===== src/rtl/i2c_sensor_cfg_sequencer.sv =====
// Walks the sensor register-config LUT and issues one 16-bit-address I2C register write per entry,
// with power-up, soft-reset settle and inter-write delays plus bounded NACK retries.
module i2c_sensor_cfg_sequencer #(
    parameter int unsigned IDX_W     = 9,
    parameter int unsigned INIT_DLY  = 500000,
    parameter int unsigned SRST_DLY  = 250000,
    parameter int unsigned GAP_DLY   = 100,
    parameter int unsigned MAX_RETRY = 3,
    parameter int unsigned DLY_W     = 20
) (
    input  logic             clk,
    input  logic             rst_n,
    input  logic             cfg_start,
    output logic [IDX_W-1:0] lut_index,
    input  logic [23:0]      lut_data,
    input  logic [IDX_W-1:0] lut_size,
    output logic             i2c_req,
    output logic [15:0]      i2c_addr,
    output logic [7:0]       i2c_data,
    input  logic             i2c_done,
    input  logic             i2c_nack,
    output logic             cfg_busy,
    output logic             cfg_done,
    output logic             cfg_err,
    output logic [IDX_W-1:0] cfg_fail_idx
);

    localparam int unsigned RETRY_W = (MAX_RETRY > 1) ? $clog2(MAX_RETRY + 1) : 1;

    // Terminal counts; a zero delay still spends one cycle in its state.
    localparam logic [DLY_W-1:0] INIT_LAST = (INIT_DLY == 0) ? '0 : DLY_W'(INIT_DLY - 1);
    localparam logic [DLY_W-1:0] SRST_LAST = (SRST_DLY == 0) ? '0 : DLY_W'(SRST_DLY - 1);
    localparam logic [DLY_W-1:0] GAP_LAST  = (GAP_DLY == 0) ? '0 : DLY_W'(GAP_DLY - 1);

    localparam logic [RETRY_W-1:0] RETRY_LAST = RETRY_W'(MAX_RETRY - 1);
    localparam logic [15:0]        SRST_REG   = 16'h0103;

    typedef enum logic [2:0] {
        StInit,
        StFetch,
        StIssue,
        StWait,
        StHold,
        StDone,
        StError
    } state_e;

    state_e             state_q, state_d;
    logic [DLY_W-1:0]   cnt_q, cnt_d;
    logic [RETRY_W-1:0] retry_q, retry_d;
    logic [IDX_W-1:0]   idx_q, idx_d;
    logic [15:0]        addr_q, addr_d;
    logic [7:0]         data_q, data_d;
    logic               req_q, req_d;
    logic               busy_q, busy_d;
    logic               done_q, done_d;
    logic               err_q, err_d;
    logic [IDX_W-1:0]   fail_idx_q, fail_idx_d;
    logic               srst_q, srst_d;
    logic               retry_pend_q, retry_pend_d;
    logic [DLY_W-1:0]   hold_last;

    always_ff @(posedge clk or negedge rst_n) begin
        if (!rst_n) begin
            state_q      <= StInit;
            cnt_q        <= '0;
            retry_q      <= '0;
            idx_q        <= '0;
            addr_q       <= '0;
            data_q       <= '0;
            req_q        <= 1'b0;
            busy_q       <= 1'b0;
            done_q       <= 1'b0;
            err_q        <= 1'b0;
            fail_idx_q   <= '0;
            srst_q       <= 1'b0;
            retry_pend_q <= 1'b0;
        end else begin
            state_q      <= state_d;
            cnt_q        <= cnt_d;
            retry_q      <= retry_d;
            idx_q        <= idx_d;
            addr_q       <= addr_d;
            data_q       <= data_d;
            req_q        <= req_d;
            busy_q       <= busy_d;
            done_q       <= done_d;
            err_q        <= err_d;
            fail_idx_q   <= fail_idx_d;
            srst_q       <= srst_d;
            retry_pend_q <= retry_pend_d;
        end
    end

    assign hold_last = srst_q ? SRST_LAST : GAP_LAST;

    always_comb begin
        state_d      = state_q;
        cnt_d        = cnt_q;
        retry_d      = retry_q;
        idx_d        = idx_q;
        addr_d       = addr_q;
        data_d       = data_q;
        req_d        = req_q;
        busy_d       = busy_q;
        done_d       = done_q;
        err_d        = err_q;
        fail_idx_d   = fail_idx_q;
        srst_d       = srst_q;
        retry_pend_d = retry_pend_q;

        case (state_q)
            StInit: begin
                busy_d = 1'b1;
                if (cnt_q == INIT_LAST) begin
                    cnt_d = '0;
                    idx_d = '0;
                    if (lut_size == '0) begin
                        state_d = StDone;
                        done_d  = 1'b1;
                        busy_d  = 1'b0;
                    end else begin
                        state_d = StFetch;
                    end
                end else begin
                    cnt_d = cnt_q + DLY_W'(1);
                end
            end

            StFetch: begin
                addr_d  = lut_data[23:8];
                data_d  = lut_data[7:0];
                state_d = StIssue;
            end

            StIssue: begin
                req_d   = 1'b1;
                state_d = StWait;
            end

            StWait: begin
                if (i2c_done) begin
                    req_d = 1'b0;
                    cnt_d = '0;
                    if (!i2c_nack) begin
                        retry_d      = '0;
                        retry_pend_d = 1'b0;
                        srst_d       = (addr_q == SRST_REG);
                        state_d      = StHold;
                    end else begin
                        retry_d = retry_q + RETRY_W'(1);
                        if (retry_q >= RETRY_LAST) begin
                            state_d    = StError;
                            err_d      = 1'b1;
                            busy_d     = 1'b0;
                            fail_idx_d = idx_q;
                        end else begin
                            srst_d       = 1'b0;
                            retry_pend_d = 1'b1;
                            state_d      = StHold;
                        end
                    end
                end
            end

            StHold: begin
                if (cnt_q == hold_last) begin
                    cnt_d = '0;
                    if (retry_pend_q) begin
                        // Retry reuses the latched address/data; no refetch.
                        state_d = StIssue;
                    end else if (idx_q == lut_size - IDX_W'(1)) begin
                        state_d = StDone;
                        done_d  = 1'b1;
                        busy_d  = 1'b0;
                    end else begin
                        idx_d   = idx_q + IDX_W'(1);
                        state_d = StFetch;
                    end
                end else begin
                    cnt_d = cnt_q + DLY_W'(1);
                end
            end

            StDone, StError: begin
                if (cfg_start) begin
                    done_d       = 1'b0;
                    err_d        = 1'b0;
                    retry_d      = '0;
                    retry_pend_d = 1'b0;
                    idx_d        = '0;
                    fail_idx_d   = '0;
                    cnt_d        = '0;
                    busy_d       = 1'b1;
                    state_d      = StFetch;
                end
            end

            default: state_d = StInit;
        endcase
    end

    assign lut_index    = idx_q;
    assign i2c_req      = req_q;
    assign i2c_addr     = addr_q;
    assign i2c_data     = data_q;
    assign cfg_busy     = busy_q;
    assign cfg_done     = done_q;
    assign cfg_err      = err_q;
    assign cfg_fail_idx = fail_idx_q;

endmodule


===== config.mk =====
export PLATFORM = asap7
export DESIGN_NAME = i2c_sensor_cfg_sequencer
export DESIGN_NICKNAME = d
export VERILOG_FILES = /design/src/rtl/i2c_sensor_cfg_sequencer.sv
export SDC_FILE = /design/constraint.sdc
export NUM_CORES = 1
export LEC_CHECK = 0
export ABC_AREA = 1
export BUFFER_PORTS_ARGS = -buffer_cell BUFx2_ASAP7_75t_R
export CAP_MARGIN = 15
export CORE_MARGIN = 1.5
export CORE_UTILIZATION = 45
export CORNER = TC
export CTS_CLUSTER_SIZE = 14
export DETAILED_ROUTE_END_ITERATION = 7
export GPL_ROUTABILITY_DRIVEN = 0
export PLACE_DENSITY = 0.7
export SYNTH_ARGS = -nofsm -noshare
export SYNTH_HDL_FRONTEND = slang
export SYNTH_SLANG_ARGS = --single-unit

===== constraint.sdc =====
# times in ps, capacitances in fF
create_clock -name clk -period 930 [get_ports clk]
set_input_delay 46.5 -clock clk [delete_from_list [all_inputs] [get_ports clk]]
set_output_delay 46.5 -clock clk [all_outputs]
set_load 0.5 [all_outputs]

# Yosys cells after proc, flatten, opt, wreduce, memory -nomap -nowiden
# Index checks and enable logic that the tools add are counted.
[op_classes]
addsub = 4
n_mul = 0
n_div = 0
magnitude_cmp = 1
n_eq_ne = 22
shifts = 0
n_mux = 59
bitwise_logic = 0
n_reduce_logical = 17
[op_table]
columns = ["op", "count"]
rows = [
  ["$mux W20", 4],
  ["$pmux W20 S4", 1],
  ["$mux W9", 8],
  ["$pmux W9 S3", 1],
  ["$mux W1", 24],
  ["$ne A2 B2 Y1 const B", 11],
  ["$mux W3", 7],
  ["$add A20 B1 Y20 const B", 1],
  ["$eq A20 B18 Y1", 1],
  ["$eq A20 B19 Y1 const B", 1],
  ["$mux W18", 1],
  ["$pmux W3 S6", 1],
  ["$pmux W9 S2", 1],
  ["$eq A16 B9 Y1 const B", 1],
  ["$mux W2", 5],
  ["$add A9 B1 Y9 const B", 1],
  ["$eq A3 B3 Y1 const B", 3],
  ["$eq A9 B9 Y1", 1],
  ["$logic_not A9 Y1", 1],
  ["$reduce_and A3 Y1", 3],
  ["$sub A9 B1 Y9 const B", 1],
  ["$reduce_and A4 Y1", 2],
  ["$reduce_and A8 Y1", 1],
  ["$reduce_and A7 Y1", 1],
  ["other kinds (17)", 21],
]
[totals]
regBits = 73
latch_bits = 0
ramBits = 0
rom_bits = 0
in_bits = 38
output_inout_bits = 46
elab_cells = 116
memories = 0

# Logic depth before layout (Yosys ltp)
# Gate-level depths: netlist of the first run.
[depth]
ltp_word = 6
ltp_mapped = 12
mapped_depth_nobuf = 11

# Least setup slack after synthesis of the first run
# Ideal clock, no wire load.
[synth_path]
path_kind = "flip-flop to flip-flop"
from = "register state_q[1]"
to = "register cnt_q[19]"
setup_time_ps = 25.8
arrival_ps = 313.0
required_ps = 904.2
setup_slack_ps = 591.3
stages_incl_launch_ff = 11
path_buffers = 1
period_less_slack_ps = 338.7
path_cell_list = "DFFASRHQNx1 NOR2x1 NOR2x1 AND2x2 NAND2x1 OAI21x1 OAI21x1 BUFx3 NAND3x1 OA21x2 NOR3x1"
[synth_between]
elab_chain_cells = 4
elab_cells_between_ends = 11
classes_between = "eq/ne (6); mux (1); reduce/logical (4)"
[synth_rtl]
columns = ["item", "line_no", "source"]
rows = [
  ["from (decl)", "48", "state_e state_q, state_d;"],
  ["from (signal assigned)", "65", "state_q <= StInit;"],
  ["from (signal assigned)", "79", "state_q <= state_d;"],
  ["$eq A3 B3 Y1", "112", "case (state_q)"],
  ["$reduce_or A2 Y1", "112", ""],
  ["$reduce_bool A4 Y1 (no source line) / $ne A2 B2 Y1 (equally long branches)", "-", ""],
  ["$reduce_and A3 Y1 (no source line)", "-", ""],
  ["to (signal assigned)", "80", "cnt_q <= cnt_d;"],
  ["to (decl)", "49", "logic [DLY_W-1:0] cnt_q, cnt_d;"],
]
# Parallel ways exist; a longest one is shown, timed or not.
# A chain may end at the register's enable or synchronous reset.

# Worst setup path after layout of the first run
[layout_path]
from = "register state_q[1]"
to = "register cnt_q[7]"
# The elaborated chain is that of the path after synthesis.

==> results of run 1 <==
[flip-flops by register name, summed over array words and instances, names as in the netlist, 2 cells and up]
name	count
cnt_q	20
retry_q	2
lut_index	9
i2c_addr	16
state_q	3
i2c_data	8
cfg_fail_idx	9
[final cells by class]
type / instances / share of cell area
inverter: 96 / 0.0491
timing repair buffer: 109 / 0.0924
tap: 92 / 0.0311
clock buffer: 12 / 0.0174
tie: 73 / 0.0370
multi-input combinational: 369 / 0.446
sequential: 73 / 0.321
clock inverter: 4 / 0.00676
[metrics by stage]
| stage | setup WS, ps | utilization | hold slack, ps |
|---|---|---|---|
| finish | 488 | 0.552 | 14.6 |
| global route | 467 | 0.552 | 9.06 |
| CTS | 487 | 0.552 | 11.8 |
| detailed placement | 492 | 0.528 | 58.3 |
| global placement | 502 | 0.528 | 57.2 |
| floorplan | 591 | - | 25.3 |
[per-layer routing]
metal | global-route usage | share of wire | vias to the layer above
M6 | 0 | 0 | 0
M2 | 0.163 | 0.38 | 2867
M4 | 0.0353 | 0.12 | 38
M1 | - | - | 2043
M5 | 0.0213 | 0.027 | 0
M7 | 0 | 0 | -
M3 | 0.138 | 0.47 | 275
[worst min-delay path: cells and delay by family]
kind                   cells  cell delay [ps]
buffers and inverters      2               31
AOI/OAI and AO/OA          1               19
[logic make-up after synthesis]
group	after synthesis	share of synthesized area
buffers and inverters	113	0.0791
AOI/OAI and AO/OA	115	0.174
other	1	0.000609
and+or+nand+nor	240	0.330
xor gates and xnor gates	14	0.0312
DFF	73	0.385
[placed cells by master, fill, tap and decap left out]
cell,instances
NOR3x1,8
NOR2x1,82
AND2x2,17
OR2x2,4
INVx3,1
AO22x1,10
AOI221x1,1
OAI21x1,33
BUFx10,2
AO32x1,1
BUFx2,107
AND5x1,1
AOI21x1,20
NAND2x1,61
XOR2x2,12
NAND2x2,7
BUFx8,1
XNOR2x2,2
TIEHIx1,73
OR4x1,5
NOR3x2,2
NAND3x1,14
INVx1,93
CKINVDCx5p33,1
BUFx3,2
AND3x1,27
INVx5,1
AOI22x1,1
NOR2x2,2
OR5x1,2
OA21x2,7
DFFASRHQNx1,73
AOI211x1,2
BUFx4,9
OR3x1,7
AND4x1,1
INVx4,1
AO21x1,40
INVx2,3
[Yosys cell counts, drive strengths merged, types with 5 or more instances]
| cell type | count | area (um^2) |
|---|---|---|
| NAND3 | 14 | 2.25 |
| AO21 | 40 | 3.50 |
| OAI21 | 33 | 3.85 |
| INV | 96 | 4.24 |
| OR4 | 5 | 0.510 |
| DFFASRHQN | 73 | 27.7 |
| NAND2 | 68 | 6.36 |
| OR3 | 7 | 0.612 |
| NOR2 | 84 | 7.46 |
| OA21 | 7 | 0.714 |
| XOR2 | 12 | 1.92 |
| BUF | 17 | 1.44 |
| AOI21 | 20 | 2.33 |
| AND2 | 17 | 1.49 |
| NOR3 | 10 | 1.87 |
| AND3 | 27 | 2.36 |
| AO22 | 10 | 1.31 |
[timing repair]
action	4_1_cts	5_1_grt
hold buffers	24	0
hold endpoints to repair	24	0
setup buffers	0	0
[worst paths after layout]
check / endpoint / start / slack (ps) / cells after the start
setup / recovery: cnt_q[7] / state_q[1] / 488 / 11
hold reg to reg: retry_q[1] / retry_q[1] / 58 / 1
setup reg to reg: cnt_q[7] / state_q[1] / 488 / 11
hold / removal: i2c_addr[11] / lut_data[19] / 15 / 3
max in group asynchronous: cnt_q[11] / rst_n / 829 / 2
min in group asynchronous: cfg_fail_idx[3] / rst_n / 17 / 2
[power breakdown]
part / total (W) / internal, W / switching, W
logic: 0.000226 / 0.0000885 / 0.000137
clock network: 0.0000671 / 0.0000323 / 0.0000348
registers: 0.000134 / 0.000111 / 0.0000227
total: 0.000427 / 0.000232 / 0.000195
==> flow_metrics.tcl, run 1 <==
set metrics [dict create \
    status "complete, no violations" \
    setup_viol 0 \
    synth_area_um2 71.9 \
    critPathArrivalTime_ps 500 \
    numCtsBuffers 9 \
    die_w_um 15.6 \
    cts_resized 0 \
    cp_max_fo 23 \
    worst_clock_skew_ps 4.30 \
    syn_to_final_growth_pct 20.1 \
    fmax_ghz 2.26 \
    synth.distinct_cells 33 \
    max_stage_delay_ps 96 \
    cts_tree "built" \
    crit_path_end_kind "register" \
    crit_required_ps 988 \
    ys_seq_area_frac 0.385 \
    nFillCells 807 \
    globalRouteOverflowTotal 0 \
    power.total_w 0.000427 \
    period_needed_ps 442 \
    diodes 0 \
    clockBufferDepth 2 \
    ant_nets 0 \
    crit_family "simple AND/OR/NAND/NOR gates" \
    slew_violations 0 \
    dp_cells 788 \
    critPathMostFrequentCell "NOR2x1" \
    fin_setup_tns_ps 0 \
    core_region_area_um2 156 \
    drt-m2-wl_um 551 \
    wl_per_cell_um 1.73 \
    grt_pass1_vias 4870 \
    peakVddDrop_mv 1.59 \
    instances_no_fill 828 \
    maxCapViolations 0 \
    layout-drive-gt1-share 0.246 \
    worstMarginPinSlew_ps 277 \
    startpoint_type "register" \
    die_h_um 15.6 \
    ys_ff_latch 73 \
    detailed_place.area_um2 82.5 \
    ioPinCount 84 \
    row_count 46 \
    grt_use_total 0.0728 \
    routed_wl_um 1430 \
    syn_area_per_cell_um2 0.129 \
    p_leak_nw 57.6 \
    crit_buf_inv 1 \
    stdcell_area_um2 86.3 \
    synthFlopType "DFFASRHQNx1" \
    htree_levels 3 \
    dr_total_vias 5223 \
    dp_hpwl_um 1110 \
    root_buffer "BUFx4" \
    grt_pass1_wl_um 2340 \
    drcViolationCount 0 \
    seq_area_um2 27.7 \
    multi_input_area_um2 38.5 \
    slew_headroom 0.135 \
    fin_crit_sh 0.475 \
    cts_sinks 73 \
    min_path_type "primary input to register" \
    grt_max_degree 74 \
    path_class "register to register" \
    m4RoutedLength_um 166 \
    path_clk_slew_ps 25 \
    yosys_warnings 1 \
    start_util 0.460 \
    p_per_area_mw_per_mm2 4940 \
    nNetsFinal 769 \
    m3_length_um 676 \
    die_area_um2 245 \
    numPortBuffers 83 \
    hold_violations 0 \
    slowest_stage "OAI21x1" \
    crit_chain "NOR2x1 -> NOR2x1 -> AND2x2 -> NAND2x1 -> OAI21x1 -> OAI21x1 -> NAND2x1 -> NOR2x1 -> INVx2 -> NAND2x1 -> NOR2x1" \
    synthCells 556 \
    async_reset_ff_frac 1.00 \
    insertion_delay_ps 65 \
    rsz0062_at_grt "no" \
    first_pass_iters 4 \
    viasPerCell 6.31 \
    drt_first_iter_violations 90 \
]
No activity file was read; power rests on OpenSTA's default activity.
==> run 2: changes to the inputs <==
clock period = 446 ps   (was 930 ps; I/O delays follow)
==> run 2 against run 1 <==
Sequential power rose by 110%. Combinational power rose by 110%. Maximum frequency rose by 14%. Critical path type unchanged. Hold slack got worse by 11 ps. Global-route usage rose by 0.31 points. Via count rose by 3.2%. Non-clock buffer count rose by 29. Cell count rose by 3.5%. Register-to-register slack got worse by 430 ps. Wire length rose by 4.7%. Final area rose by 2.2%.
==> flow_metrics.tcl, run 2 (synthesis results as in run 1) <==
set metrics [dict create \
    path_class "register to register" \
    mostFrequentLayoutCells "BUFx2, INVx1, NOR2x1" \
    p_int_w 0.000490 \
    clkPwrFrac 0.149 \
    regMostFlops "cnt_q" \
    min_path_type "primary input to async pin" \
    dr_total_vias 5390 \
    crit_buf_inv 1 \
    layout_commonest_cell "BUFx2" \
    row_count 46 \
    root_buffer "BUFx4" \
    maxCapViolations 0 \
    grt-busiest-layer "M2" \
    crit_chain "NOR2x1 -> NOR2x1 -> AND2x2 -> NAND2x1 -> OAI21x1 -> OAI21x1 -> NAND2x1 -> NOR2x1 -> INVx2 -> NAND2x1 -> NOR2x1" \
    m2_usage 0.166 \
    power.total_w 0.000899 \
    max_stage_delay_ps 84 \
    crit_path_end_kind "register" \
    hold_violations 0 \
    die_h_um 15.6 \
    r2r_start "state_q[1]" \
    numCtsBuffers 9 \
    insertion_delay_ps 66 \
    switchingPower_w 0.000409 \
    drt-m2-wl_um 557 \
    grt_use_m4 0.0380 \
    drt_first_iter_violations 131 \
    ioPinCount 84 \
    layout-drive-gt1-share 0.275 \
    hold_ws_ps 3.65 \
    diodes 0 \
    seqPwrFrac 0.312 \
    p_leak_nw 59.7 \
    ant_nets 0 \
    syn_to_final_growth_pct 22.8 \
    globalRouteOverflowTotal 0 \
    dp_hpwl_um 1140 \
    comb_power_share 0.539 \
    crit_family "simple AND/OR/NAND/NOR gates" \
    start_util 0.460 \
    viasPerCell 6.29 \
    slowest_stage "DFFASRHQNx1" \
    peakVddDrop_mv 2.81 \
    slew_headroom 0.336 \
    fin_setup_tns_ps 0 \
    m3_length_um 733 \
    die_area_um2 245 \
    wl_per_cell_um 1.75 \
    crit_path_start "state_q[1]" \
    routed_wl_um 1500 \
    grt_max_degree 46 \
    core_region_area_um2 156 \
    nFillCells 789 \
    die_w_um 15.6 \
    first_pass_iters 3 \
    cts_sinks 73 \
    grt_pass1_wl_um 2430 \
    status "complete, no violations" \
    largest_reg_flops 20 \
    m4RoutedLength_um 180 \
    clockBufferDepth 2 \
    worst_clock_skew_ps 4.79 \
    nNetsFinal 798 \
    path_clk_slew_ps 23 \
    reg2reg_slack_ps 58 \
    critPathMostFrequentCell "NOR2x1" \
    slew_violations 0 \
    numPortBuffers 83 \
    rsz0062_at_grt "no" \
    post-cts-setup-buffer-count 0 \
    grt_use_total 0.0759 \
    fmax_ghz 2.58 \
    setup_viol 0 \
    fin_crit_sh 0.870 \
    crit_required_ps 504 \
    switching_share 0.455 \
    startpoint_type "register" \
    p_per_area_mw_per_mm2 10200 \
    worstMarginPinSlew_ps 212 \
    htree_levels 3 \
    drcViolationCount 0 \
    cp_max_fo 12 \
    gr-usage-m3 0.152 \
    period_needed_ps 388 \
    cts_tree "built" \
    grt_pass1_vias 5006 \
    critPathArrivalTime_ps 446 \
]
-- run 2: cell count changes in the layout (fill, tap and decap cells not counted), sizes merged --
cell     previous run  this run
BUF               121       151
CKINVDC             1         0
-- run 2: timing repair --
item                                   CTS  global route
resized for setup                        0             0
setup endpoints to repair                0             0
hold buffers                            50             0
endpoints found under the hold margin   59             0
-- run 2: path summary, 6_finish.rpt --
kind                                        end  depth (start not counted)
worst min register to register       retry_q[1]                          1
min in group clk                    i2c_addr[6]                          4
worst min-delay path            cfg_fail_idx[1]                          2
max in group asynchronous           i2c_addr[3]                          3
worst max-delay path                   cnt_q[7]                         11
worst max register to register         cnt_q[7]                         11
-- run 2: layout make-up --
type | instances | area [um^2] | area share
Multi-Input combinational cell | 369 | 38.5 | 0.436
Inverter | 96 | 4.24 | 0.0481
Tie cell | 73 | 3.19 | 0.0362
Clock inverter | 3 | 0.262 | 0.00297
Tap cell | 92 | 2.68 | 0.0304
Timing Repair Buffer | 138 | 10.2 | 0.116
Sequential cell | 73 | 27.7 | 0.314
Clock buffer | 13 | 1.47 | 0.0167
-- run 2: power groups by stage --
stage / Combinational (W) / Sequential (W) / Clock (W)
detailed placement: 0.000476 / 0.000284 / 0
global route: 0.000514 / 0.000284 / 0.000142
finish: 0.000485 / 0.000280 / 0.000134
floorplan: 0.000396 / 0.000274 / 0
CTS: 0.000484 / 0.000280 / 0.000134
global placement: 0.000471 / 0.000284 / 0
-- run 2: routing by layer --
metal  vias up  share of wire
M6           0              0
M7           -              0
M4          48           0.12
M2        2924           0.37
M5           0          0.018
M1        2101              -
M3         317           0.49
-- run 2: worst register-to-register path, stage delays in order (launching register included) --
cell and delay [ps]:
DFFASRHQNx1 84, NOR2x1 31, NOR2x1 21, AND2x2 33
NAND2x1 16, OAI21x1 19, OAI21x1 52, NAND2x1 21
NOR2x1 30, INVx2 33, NAND2x1 26, NOR2x1 16
-- run 2: stage by stage --
stage | setup slack, ps | cell area (um^2) | std cells | utilization
final | 58.1 | 88.3 | 857 | 0.565
after global placement | 69.4 | 82.9 | 791 | 0.530
after detailed placement | 61.1 | 82.9 | 791 | 0.530
after global routing | 38.6 | 88.3 | 857 | 0.565
after CTS | 59.5 | 88.3 | 857 | 0.565
after floorplan | 107 | 75.0 | 628 | -
==> run 3: changes to the inputs <==
CELL_PAD_IN_SITES_DETAIL_PLACEMENT = 1   (was unset)
CELL_PAD_IN_SITES_GLOBAL_PLACEMENT = 2   (was unset)
CORE_UTILIZATION = 38   (was 45)
PLACE_DENSITY = 0.86   (was 0.7)
REMOVE_ABC_BUFFERS = 1   (was unset)
TNS_END_PERCENT = 50   (was unset)
==> run 3 against run 2 <==
Wire length rose by 13%. Die area rose by 15%. Non-clock buffer count rose by 2. Via count rose by 0.17%. Combinational power barely moved. Maximum frequency rose by 0.51%. Highest routed layer unchanged. Largest cell class unchanged. Flip-flop and latch count did not move.
==> flow_metrics.tcl, run 3 (synthesis results as in run 1) <==
set metrics [dict create \
    status "complete, no violations" \
    row_count 50 \
    min_path_type "primary input to async pin" \
    largest_reg_flops 20 \
    slew_headroom 0.282 \
    ioPinCount 84 \
    crit_required_ps 504 \
    numCtsBuffers 9 \
    mostFrequentLayoutCells "BUFx2, INVx1, NOR2x1" \
    cp_max_fo 12 \
    die_w_um 16.8 \
    regMostFlops "cnt_q" \
    setup_viol 0 \
    htree_levels 3 \
    dp_cells 799 \
    fin_util 0.478 \
    seq_area_um2 27.7 \
    grt_pass1_vias 5456 \
    syn_to_final_growth_pct 23.2 \
    fin_setup_tns_ps 0 \
    maxCapViolations 0 \
    die_area_um2 281 \
    routed_wl_um 1690 \
    dr_total_vias 5399 \
    worst_clock_skew_ps 4.32 \
    ant_nets 0 \
    cts_sinks 73 \
    grt_use_total 0.0741 \
    instances_no_fill 865 \
    peakVddDrop_mv 3.36 \
    startpoint_type "register" \
    viasPerCell 6.24 \
    drt_first_iter_violations 49 \
    rsz0062_at_grt "no" \
    worstMarginPinSlew_ps 230 \
    drt-m2-wl_um 645 \
    diodes 0 \
    p_leak_nw 59.8 \
    slew_violations 0 \
    wl_per_cell_um 1.95 \
    hold_violations 0 \
    fmax_ghz 2.59 \
    dp_hpwl_um 1250 \
    slowest_stage "DFFASRHQNx1" \
    p_per_area_mw_per_mm2 10200 \
    crit_path_end_kind "register" \
    m3_length_um 826 \
    path_class "register to register" \
    critPathArrivalTime_ps 444 \
    start_util 0.388 \
    layout-drive-gt1-share 0.275 \
    nNetsFinal 800 \
    max_stage_delay_ps 84 \
    grt_max_degree 65 \
    clockBufferDepth 2 \
    core_region_area_um2 185 \
    fin_crit_sh 0.865 \
    root_buffer "BUFx4" \
    insertion_delay_ps 64 \
    layout_commonest_cell "BUFx2" \
    numPortBuffers 83 \
    globalRouteOverflowTotal 0 \
    period_needed_ps 386 \
    crit_chain "NOR2x1 -> NOR2x1 -> AND2x2 -> NAND2x1 -> OAI21x1 -> OAI21x1 -> NAND2x1 -> NOR2x1 -> INVx2 -> NAND2x1 -> NOR2x1" \
    multi_input_area_um2 38.5 \
    nFillCells 1305 \
    grt_pass1_wl_um 2710 \
    m4RoutedLength_um 175 \
    path_clk_slew_ps 24 \
    drcViolationCount 0 \
    first_pass_iters 3 \
    cts_tree "built" \
    die_h_um 16.8 \
    critPathMostFrequentCell "NOR2x1" \
]
## run 3: cell count changes in the layout (fill, tap and decap cells not counted), sizes merged
cell  change
BUF       +2
INV       -2
## run 3: path summary, 6_finish.rpt
check / start / end / slack (ps) / cells after the start
setup / recovery: state_q[1] / cnt_q[7] / 60 / 11
min in group clk: i2c_nack / retry_pend_q / 4 / 4
hold reg to reg: retry_q[1] / retry_q[1] / 57 / 1
max in group asynchronous: rst_n / i2c_addr[11] / 350 / 4
setup reg to reg: state_q[1] / cnt_q[7] / 60 / 11
hold / removal: rst_n / lut_index[2] / 3 / 4
## run 3: critical path, delay by kind of cell, from the launching register on
| family | cells | cell delay [ps] |
|---|---|---|
| AOI/OAI and AO/OA | 2 | 67 |
| DFF | 1 | 84 |
| and+or+nand+nor | 8 | 190 |
| buffers and inverters | 1 | 34 |
## run 3: power breakdown
part / leakage, nW / switching (W) / internal, W
Combinational: 46.1 / 0.000294 / 0.000194
Sequential: 11.4 / 0.0000481 / 0.000232
Clock: 2.27 / 0.0000661 / 0.0000709
Total: 59.8 / 0.000408 / 0.000497
## run 3: per-layer routing
metal | up-vias | global-route usage | share of wire
M6 | 0 | 0 | 0
M7 | - | 0 | 0
M3 | 221 | 0.151 | 0.49
M2 | 3037 | 0.153 | 0.38
M5 | 0 | 0.0185 | 0.024
M1 | 2104 | - | -
M4 | 37 | 0.0391 | 0.10
## run 3: layout make-up
class / instances / area share
timing repair buffer: 140 / 0.116
multi-input combinational: 369 / 0.435
tie: 73 / 0.0361
clock inverter: 1 / 0.000988
sequential: 73 / 0.313
tap: 100 / 0.0329
inverter: 96 / 0.0479
clock buffer: 13 / 0.0189
## run 3: stage by stage
stage | hold WS, ps | power (W) | area (um^2) | setup slack (ps)
finish | 3.48 | 0.000906 | 88.5 | 60.1
global route | 1.38 | 0.000948 | 88.5 | 42.7
CTS | 0.503 | 0.000910 | 88.5 | 61.0
detailed placement | 25.3 | 0.000765 | 83.0 | 61.9
global placement | 25.3 | 0.000756 | 83.0 | 74.3
floorplan | 1.14 | 0.000648 | 73.6 | 41.4
## run 3: repair_timing
action                                 CTS  global route
hold buffers                            52             0
resized for setup                        0             0
endpoints found under the hold margin   34             0
setup buffers                            0             0
